File: config.mk
export PLATFORM = asap7
export DESIGN_NAME = systolic_ctrl
export DESIGN_NICKNAME = d
export VERILOG_FILES = /design/src/rtl/systolic_pkg.sv /design/src/rtl/systolic_ctrl_skew.sv /design/src/rtl/systolic_ctrl.sv
export SDC_FILE = /design/constraint.sdc
export NUM_CORES = 1
export LEC_CHECK = 0
export ABC_AREA = 1
export CAP_MARGIN = 15
export CORE_MARGIN = 1.5
export CORE_UTILIZATION = 44
export CORNER = BC
export CTS_CLUSTER_SIZE = 40
export DETAILED_ROUTE_END_ITERATION = 16
export DONT_BUFFER_PORTS = 1
export PLACE_DENSITY = 0.72
export SLEW_MARGIN = 20
export SYNTH_ARGS = -nofsm -noshare
export SYNTH_HDL_FRONTEND = slang
export SYNTH_SLANG_ARGS = --single-unit
File: constraint.sdc
# times in ps, capacitances in fF
create_clock -name clk_i -period 1125 [get_ports clk_i]
set_input_delay 112.5 -clock clk_i [delete_from_list [all_inputs] [get_ports clk_i]]
set_output_delay 112.5 -clock clk_i [all_outputs]
set_load 5 [all_outputs]
File: src/rtl/systolic_pkg.sv
// Shared types and cycle-count helpers for the systolic array controller.
// Holds the controller state enum and FEED/DRAIN phase lengths.
package systolic_pkg;

  typedef enum logic [2:0] {
    IDLE,
    CLEAR,
    FEED,
    DRAIN,
    DONE
  } state_t;

  function automatic int feed_cycles(input int n);
    return n;
  endfunction

  // One read-latency cycle plus 2N-2 cycles for the wavefront to
  // reach the far corner PE.
  function automatic int drain_cycles(input int n);
    return 2 * n - 1;
  endfunction

endpackage

File: src/rtl/systolic_ctrl_skew.sv
// skew_buffer: triangular delay lines; lane i is delayed i cycles.
// Ports: clk_i, rst_i, vld_i (input qualifier), data_i, data_o (skewed).
module skew_buffer #(
  parameter int DATA_WIDTH = 32,
  parameter int N          = 4
) (
  input  logic                  clk_i,
  input  logic                  rst_i,
  input  logic                  vld_i,
  input  logic [N*DATA_WIDTH-1:0] data_i,
  output logic [N*DATA_WIDTH-1:0] data_o
);

  for (genvar i = 0; i < N; i++) begin : g_lane
    logic [DATA_WIDTH-1:0] in_d;

    // Unqualified cycles inject zeros so idle PEs accumulate nothing.
    assign in_d = vld_i ? data_i[i*DATA_WIDTH +: DATA_WIDTH]
                        : '0;

    if (i == 0) begin : g_pass
      assign data_o[DATA_WIDTH-1:0] = in_d;
    end else begin : g_dly
      logic [DATA_WIDTH-1:0] sr_q [i];

      always_ff @(posedge clk_i or posedge rst_i) begin
        if (rst_i) begin
          for (int s = 0; s < i; s++) sr_q[s] <= '0;
        end else begin
          sr_q[0] <= in_d;
          for (int s = 1; s < i; s++) sr_q[s] <= sr_q[s-1];
        end
      end

      assign data_o[i*DATA_WIDTH +: DATA_WIDTH] = sr_q[i-1];
    end
  end

endmodule

File: src/rtl/systolic_ctrl.sv
// Sequencer for an N x N output-stationary systolic array: clears PEs,
// reads N operand columns/rows, skews them into the array, drains, and
// pulses done_o.
// Ports: clk_i, rst_i, start_i, busy_o, done_o, rd_en_o, k_addr_o,
// a_data_i, b_data_i, left_o, up_o, pe_clr_o, and perf_cnt_o when
// SYSTOLIC_PERF_CNT_EN is defined (saturating busy-cycle count).
module systolic_ctrl
  import systolic_pkg::*;
#(
  parameter int DATA_WIDTH = 32,
  parameter int N          = 4
) (
  input  logic                    clk_i,
  input  logic                    rst_i,
  input  logic                    start_i,
  output logic                    busy_o,
  output logic                    done_o,
  output logic                    rd_en_o,
  output logic [$clog2(N)-1:0]    k_addr_o,
  input  logic [N*DATA_WIDTH-1:0] a_data_i,
  input  logic [N*DATA_WIDTH-1:0] b_data_i,
  output logic [N*DATA_WIDTH-1:0] left_o,
  output logic [N*DATA_WIDTH-1:0] up_o,
`ifdef SYSTOLIC_PERF_CNT_EN
  output logic [31:0]             perf_cnt_o,
`endif
  output logic                    pe_clr_o
);

  localparam int KW = $clog2(N);
  localparam int CW = $clog2(2 * N);

  localparam logic [CW-1:0] FEED_LAST  = CW'(feed_cycles(N) - 1);
  localparam logic [CW-1:0] DRAIN_LAST = CW'(drain_cycles(N) - 1);

  state_t          state_q;
  logic [CW-1:0]   cnt_q;
  logic            busy_q;
  logic            done_q;
  logic            rd_q;
  logic            clr_q;
  logic [KW-1:0]   k_q;
  logic            vld_q;

  always_ff @(posedge clk_i or posedge rst_i) begin
    if (rst_i) begin
      state_q <= IDLE;
      cnt_q   <= '0;
      busy_q  <= 1'b0;
      done_q  <= 1'b0;
      rd_q    <= 1'b0;
      clr_q   <= 1'b0;
      k_q     <= '0;
    end else begin
      unique case (state_q)
        IDLE: begin
          if (start_i) begin
            state_q <= CLEAR;
            cnt_q   <= '0;
            busy_q  <= 1'b1;
            clr_q   <= 1'b1;
          end
        end
        CLEAR: begin
          state_q <= FEED;
          cnt_q   <= '0;
          clr_q   <= 1'b0;
          rd_q    <= 1'b1;
          k_q     <= '0;
        end
        FEED: begin
          if (cnt_q == FEED_LAST) begin
            state_q <= DRAIN;
            cnt_q   <= '0;
            rd_q    <= 1'b0;
            k_q     <= '0;
          end else begin
            cnt_q <= cnt_q + 1'b1;
            k_q   <= KW'(cnt_q + 1'b1);
          end
        end
        DRAIN: begin
          if (cnt_q == DRAIN_LAST) begin
            state_q <= DONE;
            cnt_q   <= '0;
            busy_q  <= 1'b0;
            done_q  <= 1'b1;
          end else begin
            cnt_q <= cnt_q + 1'b1;
          end
        end
        DONE: begin
          state_q <= IDLE;
          cnt_q   <= '0;
          done_q  <= 1'b0;
        end
        default: begin
          state_q <= IDLE;
          cnt_q   <= '0;
          busy_q  <= 1'b0;
          done_q  <= 1'b0;
          rd_q    <= 1'b0;
          clr_q   <= 1'b0;
          k_q     <= '0;
        end
      endcase
    end
  end

  // Operand memory returns data one cycle after the read strobe.
  always_ff @(posedge clk_i or posedge rst_i) begin
    if (rst_i) vld_q <= 1'b0;
    else       vld_q <= rd_q;
  end

  assign busy_o   = busy_q;
  assign done_o   = done_q;
  assign rd_en_o  = rd_q;
  assign pe_clr_o = clr_q;
  assign k_addr_o = k_q;

  skew_buffer #(
    .DATA_WIDTH(DATA_WIDTH),
    .N         (N)
  ) u_skew_a (
    .clk_i (clk_i),
    .rst_i (rst_i),
    .vld_i (vld_q),
    .data_i(a_data_i),
    .data_o(left_o)
  );

  skew_buffer #(
    .DATA_WIDTH(DATA_WIDTH),
    .N         (N)
  ) u_skew_b (
    .clk_i (clk_i),
    .rst_i (rst_i),
    .vld_i (vld_q),
    .data_i(b_data_i),
    .data_o(up_o)
  );

`ifdef SYSTOLIC_PERF_CNT_EN
  logic [31:0] perf_q;

  always_ff @(posedge clk_i or posedge rst_i) begin
    if (rst_i)                    perf_q <= '0;
    else if (busy_q && ~&perf_q)  perf_q <= perf_q + 1'b1;
  end

  assign perf_cnt_o = perf_q;
`endif

endmodule

File: asap7_excerpts/config.mk
# Some lines of asap7/config.mk
# A value set with ?= is a default, which the design's own settings replace.
export DONT_USE_CELLS          = *x1p*_ASAP7* *xp*_ASAP7*
export DONT_USE_CELLS          += SDF* ICG*
export PLACE_DENSITY ?= 0.60
export MIN_ROUTING_LAYER       ?= M2
export MIN_CLK_ROUTING_LAYER   ?= M4
export MAX_ROUTING_LAYER       ?= M7
File: asap7_excerpts/tech.lef
# Some lines of asap7/lef/asap7_tech_1x_201209.lef
LAYER M1
  TYPE ROUTING ;
  DIRECTION VERTICAL ;
  PITCH 0.036 ;
  WIDTH 0.018 ;
END M1
LAYER M2
  TYPE ROUTING ;
  DIRECTION HORIZONTAL ;
  WIDTH 0.018 ;
  PITCH 0.045 0.036 ;
END M2
LAYER M3
  TYPE ROUTING ;
  DIRECTION VERTICAL ;
  PITCH 0.036 ;
  WIDTH 0.018 ;
END M3
LAYER M4
  TYPE ROUTING ;
  DIRECTION HORIZONTAL ;
  PITCH 0.048 ;
  WIDTH 0.024 ;
END M4
LAYER M5
  TYPE ROUTING ;
  DIRECTION VERTICAL ;
  PITCH 0.048 ;
  WIDTH 0.024 ;
END M5
LAYER M6
  TYPE ROUTING ;
  DIRECTION HORIZONTAL ;
  PITCH 0.064 ;
  WIDTH 0.032 ;
END M6
LAYER M7
  TYPE ROUTING ;
  DIRECTION VERTICAL ;
  PITCH 0.064 ;
  WIDTH 0.032 ;
  TYPE ROUTING ;
  DIRECTION VERTICAL ;
END M7
# Some lines of asap7/lef/asap7sc7p5t_28_R_1x_220121a.lef
SITE asap7sc7p5t
  CLASS CORE ;
  SIZE 0.054 BY 0.270 ;
END asap7sc7p5t
File: asap7_excerpts/setRC.tcl
# Some lines of asap7/setRC.tcl
# kohm/um and fF/um, for estimates until the routed wires are extracted.
set_layer_rc -layer M2 -resistance 4.62311E-02 -capacitance 1.84542E-01
set_layer_rc -layer M3 -resistance 3.63251E-02 -capacitance 1.53955E-01
set_layer_rc -layer M4 -resistance 2.03083E-02 -capacitance 1.89434E-01
set_layer_rc -layer M5 -resistance 1.93005E-02 -capacitance 1.71593E-01
set_layer_rc -layer M6 -resistance 1.18619E-02 -capacitance 1.76146E-01
set_layer_rc -layer M7 -resistance 1.25311E-02 -capacitance 1.47030E-01
set_wire_rc -signal -resistance 3.23151E-02 -capacitance 1.73323E-01
set_wire_rc -clock -resistance 5.13971E-02 -capacitance 1.44549E-01
File: asap7_excerpts/cells.lib
/* Parts of the Liberty data used for synthesis and timing (excerpt, values as in the source). It
   holds, for a selection of cell families, the type with the most instances after synthesis. Some
   cells of the worst setup path after synthesis are included. Delay tables are given for some arcs
   of that path, cut to the rows and columns near its slews and loads. The other tables are samples,
   cut to their first index points. Units and nominal conditions, the same in each file, are given
   once. Everything else is left out. */
/* asap7/lib/NLDM/asap7sc7p5t_AO_RVT_FF_nldm_211120.lib.gz */
library (asap7sc7p5t_AO_RVT_FF_nldm_211120) {
  delay_model : table_lookup;
  capacitive_load_unit (1,ff);
  leakage_power_unit : "1pW";
  time_unit : "1ps";
  voltage_unit : "1V";
  input_threshold_pct_fall : 50;
  input_threshold_pct_rise : 50;
  nom_temperature : 0;
  nom_voltage : 0.77;
  output_threshold_pct_fall : 50;
  output_threshold_pct_rise : 50;
  slew_lower_threshold_pct_fall : 10;
  slew_lower_threshold_pct_rise : 10;
  slew_upper_threshold_pct_fall : 90;
  slew_upper_threshold_pct_rise : 90;
  operating_conditions (PVT_0P77V_0C) {
    process : 1;
    temperature : 0;
    voltage : 0.77;
  }
  cell (AOI21x1_ASAP7_75t_R) {
    area : 0.11664;
    leakage_power () {
      value : 80.7926;
    }
    pin (Y) {
      direction : output;
      function : "(!A1 * !B) + (!A2 * !B)";
    }
    pin (A1) {
      direction : input;
      capacitance : 1.23979;
    }
    pin (A2) {
      direction : input;
      capacitance : 1.08977;
    }
    pin (B) {
      direction : input;
      capacitance : 1.24162;
    }
  }
}
/* asap7/lib/NLDM/asap7sc7p5t_INVBUF_RVT_FF_nldm_220122.lib.gz */
library (asap7sc7p5t_INVBUF_RVT_FF_nldm_211120) {
  lu_table_template (delay_template_7x7_x1) {
    variable_1 : input_net_transition;
    variable_2 : total_output_net_capacitance;
  }
  power_lut_template (power_template_7x7_x1) {
    variable_1 : input_transition_time;
    variable_2 : total_output_net_capacitance;
  }
  cell (BUFx2_ASAP7_75t_R) {
    area : 0.0729;
    leakage_power () {
      value : 86.9786;
    }
    pin (Y) {
      direction : output;
      function : "A";
    }
    pin (A) {
      direction : input;
      capacitance : 0.577042;
    }
  }
  cell (INVx1_ASAP7_75t_R) {
    area : 0.04374;
    leakage_power () {
      value : 32.6162;
    }
    pin (Y) {
      direction : output;
      function : "!A";
      timing () {
        related_pin : "A";
        timing_sense : negative_unate;
        timing_type : combinational;
        cell_fall (delay_template_7x7_x1) {
          index_1 ("5, 10");
          index_2 ("0.72, 1.44");
          values ( \
            "4.69356, 6.37879", \
            "5.91043, 7.93671" \
          );
        }
      }
      internal_power () {
        related_pin : "A";
        rise_power (power_template_7x7_x1) {
          index_1 ("5, 10");
          index_2 ("0.72, 1.44, 2.88");
          values ( \
            "0.156114, 0.160783, 0.164614", \
            "0.150311, 0.153121, 0.155965" \
          );
        }
      }
    }
    pin (A) {
      direction : input;
      capacitance : 0.683716;
    }
  }
}
/* asap7/lib/NLDM/asap7sc7p5t_SIMPLE_RVT_FF_nldm_211120.lib.gz */
library (asap7sc7p5t_SIMPLE_RVT_FF_nldm_250407) {
  lu_table_template (delay_template_7x7) {
    variable_1 : input_net_transition;
    variable_2 : total_output_net_capacitance;
  }
  cell (NOR2x1_ASAP7_75t_R) {
    area : 0.08748;
    cell_leakage_power : 45.8729;
    leakage_power () {
      value : 45.8729;
    }
    pin (Y) {
      direction : output;
      function : "(!A * !B)";
      timing () {
        related_pin : "B";
        timing_sense : negative_unate;
        timing_type : combinational;
        cell_rise (delay_template_7x7) {
          index_1 ("5, 10, 20");
          index_2 ("1.44, 2.88, 5.76");
          values ( \
            "7.93538, 11.7201, 19.1487", \
            "9.4301, 13.2457, 20.7021", \
            "11.9025, 16.3684, 23.8618" \
          );
        }
      }
    }
    pin (A) {
      direction : input;
      capacitance : 1.08944;
    }
    pin (B) {
      direction : input;
      capacitance : 1.10419;
    }
  }
}
/* asap7/lib/NLDM/asap7sc7p5t_SEQ_RVT_FF_nldm_220123.lib */
library (asap7sc7p5t_SEQ_RVT_FF_nldm_220123) {
  power_lut_template (passive_power_template_7x1) {
    variable_1 : input_transition_time;
  }
  cell (DFFASRHQNx1_ASAP7_75t_R) {
    area : 0.37908;
    leakage_power () {
      value : 190.671;
    }
    pin (QN) {
      direction : output;
      function : "IQN";
    }
    pin (CLK) {
      direction : input;
      capacitance : 0.503152;
      internal_power () {
        when : "(!D * !RESETN * !SETN * !QN)";
        rise_power (passive_power_template_7x1) {
          index_1 ("5, 10, 20");
          values ( \
            "0.3345, 0.32966, 0.324972" \
          );
        }
      }
    }
    pin (D) {
      direction : input;
      capacitance : 0.623429;
    }
    pin (RESETN) {
      direction : input;
      capacitance : 0.802909;
    }
    pin (SETN) {
      direction : input;
      capacitance : 1.16446;
    }
    ff (IQN,IQNN) {
      clear : "!SETN";
      clocked_on : "CLK";
      next_state : "!D";
      preset : "!RESETN";
    }
  }
}
# [Word level (Yosys, flattened, before mapping)]
# Cells that the tools add are included.
[classes] addsub=1 mul=0 n_div=0 magnitude_cmp=0 eq_ne=9 shifts=0 mux=26 n_bitwise=4 reduce_logical=10
[op_table] op="32-bit two-way mux" n=8
[op_table] op="3-bit two-way mux" n=6
[op_table] op="3-bit one-hot mux with 4 select lines" n=1
[op_table] op="3-bit OR reduction" n=4
[op_table] op="3-bit by 2-bit == test with 1-bit output (second input constant)" n=3
[op_table] op="3-bit one-hot mux with 3 select lines" n=1
[op_table] op="3-bit == test (second input constant)" n=2
[op_table] op="2-bit != test (second input constant)" n=3
[op_table] op="1-bit one-hot mux with 3 select lines" n=2
[op_table] op="2-bit AND reduction" n=3
[op_table] op="3-bit AND reduction" n=2
[op_table] op="1-bit two-way mux" n=4
[op_table] op="1-bit inverter" n=4
[op_table] op="1-bit one-hot mux with 2 select lines" n=2
[op_table] op="2-bit one-hot mux with 2 select lines" n=1
[op_table] op="3-bit by 1-bit adder with 3-bit output (second input constant)" n=1
[op_table] op="3-bit by 1-bit == test with 1-bit output (second input constant)" n=1
[op_table] op="3-bit zero test" n=1
[op_table] op="2-bit two-way mux" n=1
[totals] register_bits=397 latchBits=0 ram_bits=0 rom_bits=0 inputBits=259 memories=0

# [Logic depth before layout (Yosys ltp)]
[depth] word_depth=4 ltp_mapped=6

# [By module]
# From an unflattened synthesis, not the netlist that was laid out.
[hier_totals] hier_cells=1261 hier_area_um2=212.431
[by_module_without_submodules] mod="skew_buffer" instances=2 cells_per_inst=592 area_per_inst_um2=100.748 seq_area_each_um2=72.783
[by_module_without_submodules] mod="systolic_ctrl" instances=1 cells_per_inst=77 area_per_inst_um2=10.935 seq_area_each_um2=4.928

# [Worst setup path before layout]
# No wires, ideal clock.
[synth_path] kind="input -> output" startpoint="input port a_data_i[0]" endpoint="output port left_o[0]" arrival_time_ps=134.2 slack_ps=878.3 path_stages=2 path_cell_list="INVx1 NOR2x1"
[synth_between] elab_chain_cells=1
[synth_rtl] item="start: declaration" line_no="systolic_ctrl.sv:20" rtl="input logic [N*DATA_WIDTH-1:0] a_data_i,"
[synth_rtl] item="32-bit two-way mux" line_no="systolic_ctrl_skew.sv:18" rtl="assign in_d = vld_i ? data_i[i*DATA_WIDTH +: DATA_WIDTH]"
[synth_rtl] item="end: declaration" line_no="systolic_ctrl.sv:22" rtl="output logic [N*DATA_WIDTH-1:0] left_o,"
# Every way passes these cells.

# [Final worst setup path]
[layout_path] startpoint="register vld_q" endpoint="output port left_o[14]"
[layout_between] elab_chain_cells=1
[layout_rtl] item="start: declaration" line_no="systolic_ctrl.sv:43" rtl="logic vld_q;"
[layout_rtl] item="start signal: assignment" line_no="systolic_ctrl.sv:113" rtl="else vld_q <= rd_q;"
[layout_rtl] item="32-bit two-way mux" line_no="systolic_ctrl_skew.sv:18"
# Every way passes these cells.

# [Use of the excerpt's cells after synthesis]
[synth_cells_by_type] cell_type="INVx1" n=654 total_area_um2=28.606
[synth_cells_by_type] cell_type="DFFASRHQNx1" n=397 total_area_um2=150.495
[synth_cells_by_type] cell_type="NOR2x1" n=257 total_area_um2=22.482
[synth_cells_by_type] cell_type="BUFx2" n=130 total_area_um2=9.477
[synth_cells_by_type] cell_type="AOI21x1" n=6 total_area_um2=0.700
[synth_cells_by_type] cell_type="types not in the excerpt (18)" n=62 total_area_um2=6.969
[synth_cells_by_type] cell_type="all cells" n=1506 total_area_um2=218.729

# [Slew, load and delay along the worst setup path after synthesis]
# No wires, ideal clock.
[synth_path_start] kind="input -> output" input_arrival_ps=112.5
[synth_path_arcs] cell_type="INVx1" pins="A to Y" edges="rise to fall" input_slew_ps=0.0 fanout=1 load_fF=1.10 arc_delay_ps=4.2 out_arrival_ps=116.7
[synth_path_arcs] cell_type="NOR2x1" pins="B to Y" edges="fall to rise" input_slew_ps=6.0 fanout=1 load_fF=5.00 arc_delay_ps=17.5 out_arrival_ps=134.2
[synth_capture] arrival_time_ps=134.2 t_required_ps=1012.5 slack_ps=878.3

==> qor.yml <==
status: "complete, no violations"
critPathMostFrequentCell: "BUFx6f"
wl_per_cell_microns: 2.015
reg2reg_to: "u_skew_a.g_lane[3].g_dly.sr_q[69]"
clock-root-buffer: "BUFx8"
clk_pin_slew_ps: 18
numPlacedInstances: 1914
maxSlewViolCount: 0
r2r-start: "vld_q"
layout_common_cells: "653 x INVx1, 397 x DFFASRHQNx1, 397 x TIEHIx1, 257 x NOR2x1, 21 x BUFx16f"
finalCoreUtilization_pct: 48.72
layout-drive-gt1-share_pct: 3.406
die_w_microns: 25.30
instances_no_fill: 1955
synth_cell_types: 23
final_common_cell: "INVx1"
hp-start: "u_skew_b.g_lane[2].g_dly.sr_q[60]"
cts_resized: 0
synth_compound_area_share_pct: 0.8399
finalSetupTns_ps: 0
finalSetupViolations: 0
dr.pass1.iters: 4
cts_tree: "done"
grt_pass1_vias: 10784
synth-adder-area-share_pct: 0
cp_max_fo: 69
finalCritPeriodShare_pct: 41.52
r2r_slack_ps: 833
crit_family: "buffers and inverters"
hold_depth: 1
vias: 10617
globalRouteTotalUtil_pct: 7.334
synth_simple_gate_area_share_pct: 11.53
insertedDiodeCount: 0
dr_wl_m4_microns: 652
timing.critical_path.buf_inv: 3
cts_buffers: 21
wl_m2_mm: 1.041
hold_violations: 0
critical_path.cell_chain: "BUFx6f -> BUFx16f -> BUFx6f -> NOR2x1"
seqPwrFrac_pct: 43.7
area_growth_pct: 9.712
fmax_ghz: 2.141
max_cap_viol_count: 0
cts.sinks: 397
grt_max_degree: 121
critical_path.max_stage_delay_ps: 51
cp_data_required_time_ps: 1013
critPathLaunch: "vld_q"
synth-xor-area-share_pct: 0.07332
routed_wl_mm: 3.939
portBuffers: 0
min_period_ps: 467.1
clockPowerShare_pct: 25.9
routabilityCongestion: 0.6237
rows: 82
register_area_sq_um: 150.5
worstPathArrival_ps: 355
pwr-share-comb_pct: 30.4
min_to: "u_skew_b.data_o[92]"
die_h_microns: 25.30
synthCells: 1506
cellLeakagePower_uw: 0.07719
wl_m3_mm: 1.808
switching_share_pct: 39.18
hold_buffers: 0
first_iter_violations: 239
fin_nets: 2035
grt_pass1_wl_mm: 5.994
cts_setup_buffers: 0
dieArea_sq_um: 639.9
synthesis.area_sq_um: 218.7
yosysWarnings: 1
cts_max_level: 1
vdd_drop_max_v: 0.002454
total_power_uw: 1519
fillers: 2260
finClkSkew_ps: 7.222
clk_latency_ps: 70
grt-ovfl-total: 0
yosysSeqAreaShare_pct: 68.80
ant_nets: 0
endpoint_kind: "output port"
critPathKind: "flop to output port"
cellInternalPower_uw: 923.6
core_sq_um: 492.6
dpl.hpwl_mm: 3.150
rr_worst_depth: 4
drc: 0
syn_area_per_cell_sq_um: 0.1452
min_path_type: "flop to flop"
worst_pin_slew_ps: 202.6
io-pin-count: 521
rsz0062_at_grt: "false"
slew_headroom_pct: 36.69
p_sw_uw: 595.1
start_util_pct: 44.41
power.density_mw_per_mm2: 6329
critPathSlowestCell: "BUFx6f"
synth_comb_area_leader: "buffers and inverters"
clockBufferDepth: 3
via_per_inst: 5.431
ys_seq_elements: 397
multiInputGateArea_sq_um: 27.22
startpoint_type: "flop"
[layer usage]
layer | vias to the layer above | GRT usage (%) | part of all wire (%)
M7 | - | 0 | 0.076
M6 | 2 | 0 | 0
M5 | 4 | 4.461 | 11
M4 | 356 | 5.387 | 17
M3 | 838 | 14.40 | 46
M2 | 5535 | 12.30 | 26
M1 | 3882 | - | -
[worst max-delay path by stage]
stage,end,slack (ps),cells after the start
3_5_place_dp,left_o[14],760,3
5_1_grt,left_o[14],668,4
3_3_place_gp,left_o[14],763,3
6_report,left_o[14],658,4
2_1_floorplan,busy_o,251,1
4_1_cts,left_o[14],682,3
[through the flow]
| stage | cell area, sq um | hold WS [ps] | setup WS, ps |
|---|---|---|---|
| after global routing | 240.0 | 25.97 | 667.6 |
| after CTS | 239.0 | 26.82 | 681.7 |
| final | 240.0 | 24.15 | 657.9 |
| after global placement | 229.6 | 30.85 | 762.5 |
| after floorplan | 236.1 | 30.83 | 250.7 |
| after detailed placement | 229.6 | 31.05 | 759.7 |
[cell type report]
cell class                 instances  share of cell area [%]
multi-input combinational        293                   11.34
clock inverter                     8                  0.5225
tap                              164                   1.993
tie                              397                   7.236
timing repair buffer               9                  0.7655
sequential                       397                   62.71
clock buffer                      30                   3.384
inverter                         657                   12.04
[cell families (layout without fill, tap and decap cells)]
logic type | count (synthesis) | count (layout)
other cells | 1 | 397
xor+xnor | 1 | 1
buf+inv | 815 | 704
compound gates | 15 | 15
simple gates | 277 | 277
flops | 397 | 397
[flip-flops by register name (all words and copies together), names as in the netlist]
signal                      cells
busy_o                          1
cnt_q                           3
done_o                          1
k_addr_o                        2
pe_clr_o                        1
rd_en_o                         1
state_q                         3
u_skew_a.data_o                64
u_skew_a.g_lane.g_dly.sr_q    128
u_skew_b.data_o                64
u_skew_b.g_lane.g_dly.sr_q    128
vld_q                           1
[Yosys cell counts (all sizes together)]
cell,n,area share [%]
INV,657,13
DFFASRHQN,397,69
NOR2,260,10
BUF,158,5.5
NAND2,8,0.37
AOI21,6,0.32
OAI21,5,0.27
NAND3,3,0.34
NOR3,3,0.22
AO22,2,0.12
OAI22,2,0.13
AND2,1,0.040
AND3,1,0.040
OR2,1,0.040
TIEHI,1,0.020
XNOR2,1,0.073
[power groups by stage]
stage	clock, uW	sequential (uW)	combinational (uW)
after detailed placement	0	676	466
after floorplan	0	676	480
after global routing	414	670	485
final	393	663	462
after global placement	0	673	462
after CTS	399	665	467
Note: power is estimated with default switching activity, not from simulation.
